--- src/rtl/dm_sized_pipe.sv ---
// RV32 sized-access data RAM (LB/LH/LW/LBU/LHU, SB/SH/SW) with fault reporting, behind a valid/ready request port.
// Response READ_LATENCY cycles after accept; a held response freezes the whole pipe and drops req_ready.
module dm_sized_pipe #(
  parameter int DEPTH        = 64,
  parameter int READ_LATENCY = 1,
  parameter int ADDR_W       = 32
) (
  input  logic              clk,
  input  logic              rst_n,
  input  logic              req_valid,
  output logic              req_ready,
  input  logic              req_write,
  input  logic [2:0]        req_funct3,
  input  logic [ADDR_W-1:0] req_addr,
  input  logic [31:0]       req_wdata,
  output logic              resp_valid,
  input  logic              resp_ready,
  output logic [31:0]       resp_rdata,
  output logic              resp_err
);
  localparam int IDX_W = $clog2(DEPTH);

  logic [31:0]             mem [DEPTH];
  logic [READ_LATENCY-1:0] st_vld;
  logic [READ_LATENCY-1:0] st_err;
  logic [31:0]             st_rdata [READ_LATENCY];

  logic             advance;
  logic             accept;
  logic             sz_byte;
  logic             sz_half;
  logic             sz_word;
  logic             ld_unsigned;
  logic             bad_code;
  logic             misaligned;
  logic             out_of_range;
  logic             err;
  logic [IDX_W-1:0] idx;
  logic [31:0]      rd_word;
  logic [7:0]       ld_byte;
  logic [15:0]      ld_half;
  logic [31:0]      ld_data;
  logic [3:0]       wr_be;
  logic [31:0]      wr_data;

  assign resp_valid = st_vld[READ_LATENCY-1];
  assign resp_err   = st_err[READ_LATENCY-1];
  assign resp_rdata = st_rdata[READ_LATENCY-1];
  assign advance    = !(resp_valid && !resp_ready);
  assign req_ready  = advance;
  assign accept     = req_valid && advance;

  always_comb begin
    sz_byte     = 1'b0;
    sz_half     = 1'b0;
    sz_word     = 1'b0;
    ld_unsigned = 1'b0;
    bad_code    = 1'b0;
    case (req_funct3)
      3'b000: sz_byte = 1'b1;
      3'b001: sz_half = 1'b1;
      3'b010: sz_word = 1'b1;
      3'b100: begin
        sz_byte     = 1'b1;
        ld_unsigned = 1'b1;
        bad_code    = req_write;
      end
      3'b101: begin
        sz_half     = 1'b1;
        ld_unsigned = 1'b1;
        bad_code    = req_write;
      end
      default: bad_code = 1'b1;
    endcase
  end

  assign misaligned   = (sz_half && req_addr[0]) || (sz_word && (req_addr[1:0] != 2'b00));
  assign out_of_range = (req_addr >> (IDX_W + 2)) != '0;
  assign err          = bad_code || misaligned || out_of_range;
  assign idx          = req_addr[IDX_W+1:2];
  assign rd_word      = mem[idx];

  always_comb begin
    ld_half = req_addr[1] ? rd_word[31:16] : rd_word[15:0];
    case (req_addr[1:0])
      2'd0:    ld_byte = rd_word[7:0];
      2'd1:    ld_byte = rd_word[15:8];
      2'd2:    ld_byte = rd_word[23:16];
      default: ld_byte = rd_word[31:24];
    endcase
    if (sz_byte)
      ld_data = ld_unsigned ? {24'h0, ld_byte} : {{24{ld_byte[7]}}, ld_byte};
    else if (sz_half)
      ld_data = ld_unsigned ? {16'h0, ld_half} : {{16{ld_half[15]}}, ld_half};
    else
      ld_data = rd_word;
  end

  // Store data is replicated across lanes so the byte enables alone pick the target bytes.
  always_comb begin
    if (sz_word) begin
      wr_be   = 4'hF;
      wr_data = req_wdata;
    end else if (sz_half) begin
      wr_be   = req_addr[1] ? 4'hC : 4'h3;
      wr_data = {2{req_wdata[15:0]}};
    end else begin
      wr_be   = 4'h1 << req_addr[1:0];
      wr_data = {4{req_wdata[7:0]}};
    end
  end

  // Array contents deliberately survive reset.
  always_ff @(posedge clk) begin
    if (accept && req_write && !err) begin
      for (int b = 0; b < 4; b++) begin
        if (wr_be[b]) mem[idx][8*b +: 8] <= wr_data[8*b +: 8];
      end
    end
  end

  always_ff @(posedge clk or negedge rst_n) begin
    if (!rst_n) begin
      st_vld <= '0;
      st_err <= '0;
      for (int i = 0; i < READ_LATENCY; i++) st_rdata[i] <= 32'h0;
    end else if (advance) begin
      st_vld[0]   <= accept;
      st_err[0]   <= accept && err;
      st_rdata[0] <= (accept && !err && !req_write) ? ld_data : 32'h0;
      for (int i = 1; i < READ_LATENCY; i++) begin
        st_vld[i]   <= st_vld[i-1];
        st_err[i]   <= st_err[i-1];
        st_rdata[i] <= st_rdata[i-1];
      end
    end
  end

endmodule

--- config.mk ---
export PLATFORM = asap7
export DESIGN_NAME = dm_sized_pipe
export DESIGN_NICKNAME = d
export VERILOG_FILES = /design/src/rtl/dm_sized_pipe.sv
export SDC_FILE = /design/constraint.sdc
export NUM_CORES = 2
export LEC_CHECK = 0
export CAP_MARGIN = 10
export CORE_ASPECT_RATIO = 2
export CORE_MARGIN = 3
export CORE_UTILIZATION = 40
export CORNER = BC
export CTS_CLUSTER_SIZE = 28
export DETAILED_ROUTE_END_ITERATION = 10
export DONT_BUFFER_PORTS = 1
export GPL_TIMING_DRIVEN = 0
export PLACE_DENSITY = 0.64
export SLEW_MARGIN = 20
export SYNTH_ARGS = -nofsm -noshare
export SYNTH_HDL_FRONTEND = slang
export SYNTH_SLANG_ARGS = --single-unit
export TNS_END_PERCENT = 30
--- constraint.sdc ---
# times in ps, capacitances in fF
create_clock -name clk -period 850 [get_ports clk]
set_input_delay 127.5 -clock clk [delete_from_list [all_inputs] [get_ports clk]]
set_output_delay 127.5 -clock clk [all_outputs]
set_load 5 [all_outputs]
Yosys cells after proc, flatten, opt, wreduce, memory -nomap -nowiden

Memories as Yosys holds them, arrays and structs flattened.
Cells that the tools add are included.

ROM bits: 0
Latch bits: 0
Memories: 1
Word-level logic and storage cells: 64
Flip-flop bits (word level): 34
Input port bits: 72
RAM bits: 2,048
Output and inout bits: 35

Memories:

| memory | words | width | rd ports | clocked after memory_dff | write ports | RTL line | text |
|---|---|---|---|---|---|---|---|
| mem    | 64    | 32    | 1        | 0                        | 1           | 23       | `logic [31:0] mem [DEPTH];` |

Reductions and logical operators: 24
Bitwise gates (word level): 0
Equal/unequal tests: 6
Muxes and demuxes: 29
$add $sub $neg: 0
Shift-type cells: 1
Div/mod/pow operators: 0
$lt $le $gt $ge: 0
Multiply operators: 0

Operators by type and width:

| kind                  | count |
|---|---|
| $mux W32              | 7 |
| $reduce_bool A32 Y1   | 1 |
| $pmux W8 S3           | 1 |
| $mux W1               | 16 |
| $mux W16              | 1 |
| $mux W4               | 3 |
| $logic_and A1 B1 Y1   | 9 |
| $eq A3 B3 Y1 const B  | 2 |
| $reduce_or A2 Y1      | 3 |
| $logic_not A1 Y1      | 4 |
| $shl A1 B2 Y4 const A | 1 |
| $eq A3 B1 Y1 const B  | 1 |
| $eq A3 B2 Y1 const B  | 1 |
| $logic_not A3 Y1      | 1 |
| $logic_or A1 B1 Y1    | 3 |
| $reduce_or A3 Y1      | 1 |
| $eq A2 B1 Y1 const B  | 1 |
| $eq A2 B2 Y1 const B  | 1 |
| $logic_not A2 Y1      | 1 |
| $pmux W1 S2           | 1 |
| $reduce_bool A2 Y1    | 1 |

Depth between registers and ports, before layout

Depth in word-level cells: 11
Mapped depth: 15
Mapped depth without buffers: 9

Worst setup path after synthesis

OpenSTA, ideal clock, no wires.

Path type: input to register
Start: input req_addr[14]
End: memory mem[10][7]
Stages: 14
Buffers on the path: 5
Setup time: 7.1 ps
Required time: 842.9 ps
Data arrival time: 387.5 ps
Path slack: 455.4 ps
Cell sequence: OR4x1 > OR5x1 > AOI21x1 > AND3x1 > AND4x1 > BUFx3 > OA21x2 > BUFx12f > BUFx12f > AND3x1 > BUFx6f > BUFx12f > NOR2x1 > AO21x2

Word-level cells in the longest chain between the ends: 6

RTL lines:

| what                          | RTL line | text |
|---|---|---|
| from (decl)                   | 14       | `input logic [ADDR_W-1:0] req_addr,` |
| $reduce_bool A32 Y1           | 78       | `assign out_of_range = (req_addr >> (IDX_W + 2)) != '0;` |
| $logic_or A1 B1 Y1            | 79       | `assign err = bad_code \|\| misaligned \|\| out_of_range;` |
| $logic_not A1 Y1              | 115      | `if (accept && req_write && !err) begin` |
| $logic_and A1 B1 Y1           | 115      |  |
| $mux W1                       | 115      |  |
| $mux W1 (implied by the code) | 117      | `if (wr_be[b]) mem[idx][8*b +: 8] <= wr_data[8*b +: 8];` |
| to (decl)                     | 23       |  |

Every way passes these cells.

Worst setup path in the final report

Start: input req_addr[4]
End: register st_rdata (netlist bit resp_rdata[4])

Word-level cells in the longest chain between the ends: 6
Elaborated cells on any way between the ends: 8
Those cells by class: mux (7); memory (1)

RTL lines:

| what                            | RTL line | text |
|---|---|---|
| $mem_v2 Z64 W32 *               | n/a      |  |
| $mux W16                        | 84       | `ld_half = req_addr[1] ? rd_word[31:16] : rd_word[15:0];` |
| $mux W32                        | 94       | `ld_data = ld_unsigned ? {16'h0, ld_half} : {{16{ld_half[15]}}, ld_half};` |
| $mux W32                        | 93       | `else if (sz_half)` |
| $mux W32 *                      | 91       | `if (sz_byte)` |
| $mux W32 *                      | 130      | `st_rdata[0] <= (accept && !err && !req_write) ? ld_data : 32'h0;` |
| to (signal, indexed assignment) | 134      | `st_rdata[i] <= st_rdata[i-1];` |
| to (decl)                       | 26       | `logic [31:0] st_rdata [READ_LATENCY];` |

Every way passes the cells marked *; elsewhere a longest branch is shown, timed or not.
A chain may end at the register's enable or synchronous reset.

==> impl_metrics.py <==
metrics = {
    "floorplanning": {
        "die_x_um": 48.08,
        "ios": 107,
        "fp-row-count": 310,
        "core_sq_um": 3516,
        "initial_core_util_pct": 40.28,
        "dieArea_sq_um": 4335,
        "die_h_um": 90.16,
    },
    "synthesis": {
        "mappedNetlistArea_sq_um": 1417,
        "synth_comb_area_leader": "compound AO/OA/AOI/OAI gates",
        "synth_ff_type": "DFFHQNx1",
        "yosysTopAreaCell": "DFFHQNx1",
        "synth_compound_area_share_pct": 28.80,
        "synth_seq_cells": 2082,
        "yosysMostFrequentCell": "DFFHQNx1",
        "yosys-top-cells-count": "DFFHQNx1 (2048), AND2x2 (1554), AOI21x1 (1425)",
        "ys_seq_area_share_pct": 43.07,
        "synthDominantCellAreaShare_pct": 42.16,
        "synth-simple-area-share_pct": 20.39,
        "avgSynthCellArea_sq_um": 0.1410,
        "synthArstFlopShare_pct": 1.633,
        "yosys.area_share.adder_pct": 0,
        "synth_cell_types": 49,
        "yosysWarnings": 1,
        "synth_xor_area_share_pct": 0,
        "syn_inst": 10040,
        "synthTopCellsByArea": "DFFHQNx1 (42%), AOI21x1 (12%), AND2x2 (9.6%)",
    },
    "power": {
        "peakVddDrop_mv": 3.134,
        "p_int_mw": 5.719,
        "leakagePower_nw": 1074,
        "power_frac_clock_pct": 41.9,
        "finalPower_mw": 7.733,
        "sw_frac_of_total_pct": 26.02,
        "p_switching_mw": 2.012,
        "powerDensity_nw_per_um2": 5170,
        "p_comb_share_pct": 11.1,
        "p_seq_share_pct": 47.0,
    },
    "detailed_routing": {
        "via_per_inst": 10.70,
        "dr.pass1.iters": 6,
        "wirelength_um": 73240,
        "first_iter_violations": 2880,
        "wl_m4_um": 10990,
        "drc": 0,
        "ant_nets": 0,
        "wl_per_cell_um": 6.642,
        "wl_m3_um": 33980,
        "num_vias": 118000,
        "m2_length_um": 16910,
    },
    "layout": {
        "utilization_pct": 42.53,
        "layout-drive-gt1-share_pct": 37.56,
        "area_growth_pct": 5.582,
        "nFillCells": 16400,
        "final_nets": 10250,
        "diodes": 0,
    },
    "worst_setup_path": {
        "path_class": "in2reg",
        "startpoint": "req_addr[4]",
        "critPathCaptureType": "register",
        "cp.required_ps": 943,
        "crit_path_start_kind": "input port",
        "r2r_start": "resp_valid",
        "r2r_slack_ps": 506,
        "crit_fanout": 10,
        "arrival_ps": 636,
    },
    "timing": {
        "period_share_pct": 63.92,
        "tns_ps": 0,
        "setup-violations-final": 0,
        "worst_slew_pin_slew_ps": 203.8,
        "fin_skew_ps": 24.91,
        "slew_headroom_pct": 36.31,
        "layout_min_cycle_time_ps": 543.3,
        "max_freq_ghz": 1.840,
        "rsz0062_at_grt": "false",
        "drv_slew": 0,
        "final_hold_viol_count": 0,
        "finalWorstSetupSlack_ps": 306.7,
    },
    "clock_tree": {
        "insertion_delay_ps": 122,
        "cts_tree": "done",
        "clk_pin_slew_worst_paths_ps": 18,
        "htreeDepth": 3,
        "cts_root_buffer": "BUFx16f",
        "cts_buffer_depth": 3,
        "clock_sinks": 2082,
        "postCtsSetupBuffers": 0,
        "cts-buffers-inserted": 93,
    },
    "global_routing": {
        "track_usage_pct": 19.19,
        "grt_pass1_vias": 93190,
        "grt_pass1_wl_um": 90490,
        "grt_start_max_net_pins": 35,
        "grt_overflow": 0,
    },
    "hold_path": {
        "hp-start": "mem[55][10]",
        "hp-class": "reg2reg",
    },
    "place": {
        "globalplace.congestion": 0.7908,
        "port_buffers": 0,
        "pre_cts_ws_ps": 235.7,
        "post-dp-hpwl_um": 54530,
    },
    "run_status": {
        "outcome": "finished clean",
    },
    "job": {
        "maxCapViolCount": 0,
    },
}
-- worst paths after layout --
| kind | end | cells past startpoint |
|---|---|---|
| worst max-delay path | resp_rdata[4] | 14 |
| worst min-delay path | mem[55][10] | 1 |
| worst max register to register | mem[44][14] | 9 |
| worst min register to register | mem[55][10] | 1 |
| max in group asynchronous | resp_rdata[19] | 1 |
| min in group asynchronous | resp_rdata[14] | 1 |
-- through the flow --
stage	instance area, sq um	hold slack (ps)	std cells
floorplan	1418	34.28	10080
global placement	1441	35.01	10850
detailed placement	1441	35.38	10850
CTS	1496	6.748	11030
global route	1496	35.06	11030
finish	1496	35.48	11030
-- timing repair --
| item | 4_1_cts | 5_1_grt |
|---|---|---|
| hold endpoints to repair | 37 | 0 |
| gates resized for setup | 0 | 0 |
| hold buffers | 3 | 0 |
-- cells in the final DEF (no fill, tap or decap), drive strengths merged, types with 22 or more instances in the layout --
cell type  count
AO221         65
BUF         1249
DFFASRHQN     34
AOI21       1425
NOR2         540
OA22         349
INV          241
OA33          79
OAI21         26
AO32          25
OR3          310
TIEHI         34
OA21         179
AND2        1558
AO31          22
OA211        146
AND3         290
DFFHQN      2048
AND4          94
OAI22        334
OR2           57
AOI22         22
OA222         30
OR4           95
NAND2        281
AO21         641
-- state kept, by name (all words and copies together) (netlist names) --
| signal | count |
|---|---|
| resp_err | 1 |
| mem | 2048 |
| resp_valid | 1 |
| resp_rdata | 32 |
-- routing by layer --
layer / GRT usage, % / vias to the layer above / share of wire [%]
M1: - / 35010 / -
M2: 30.00 / 65350 / 23
M3: 38.79 / 13490 / 46
M4: 8.841 / 3847 / 15
M5: 16.76 / 253 / 15
M6: 0.01690 / 54 / 0.27
M7: 0.5817 / - / 0.38
-- final cells by class --
cell class | count | area, sq um | share of cell area (%)
inverters | 222 | 9.783 | 0.6541
well taps | 776 | 22.63 | 1.513
flip-flops and latches | 2082 | 610.1 | 40.79
multi-input cells | 6639 | 696.7 | 46.59
tie cells | 34 | 1.487 | 0.09943
plain buffers | 1100 | 99.92 | 6.680
clock inverters | 24 | 3.587 | 0.2398
repair buffers | 3 | 0.2187 | 0.01462
clock buffers | 146 | 51.19 | 3.423
-- cell families after synthesis --
group / count (synthesis)
buffers and inverters: 1322
DFF: 2082
AOI/OAI and AO/OA: 3390
other: 1
and+or+nand+nor: 3249
-- critical path: stages --
cell and delay [ps]:
BUFx6f 14, NOR2x2 27, BUFx3 36, NAND2x2 19
BUFx6f 23, BUFx6f 23, BUFx3 40, OAI22x1 21
OR4x1 47, AOI22x1 17, AND4x1 40, AOI211x1 22
OA21x2 22, OR3x1 20
-- power groups by stage --
| stage | Clock, mW | Sequential (mW) | Combinational, mW |
|---|---|---|---|
| after floorplan | 0 | 3.78 | 0.477 |
| after global placement | 0 | 3.78 | 0.799 |
| after detailed placement | 0 | 3.78 | 0.800 |
| after CTS | 3.19 | 3.65 | 0.803 |
| after global routing | 3.28 | 3.63 | 0.820 |
| final | 3.24 | 3.64 | 0.855 |
(Power assumes the default switching activity.)
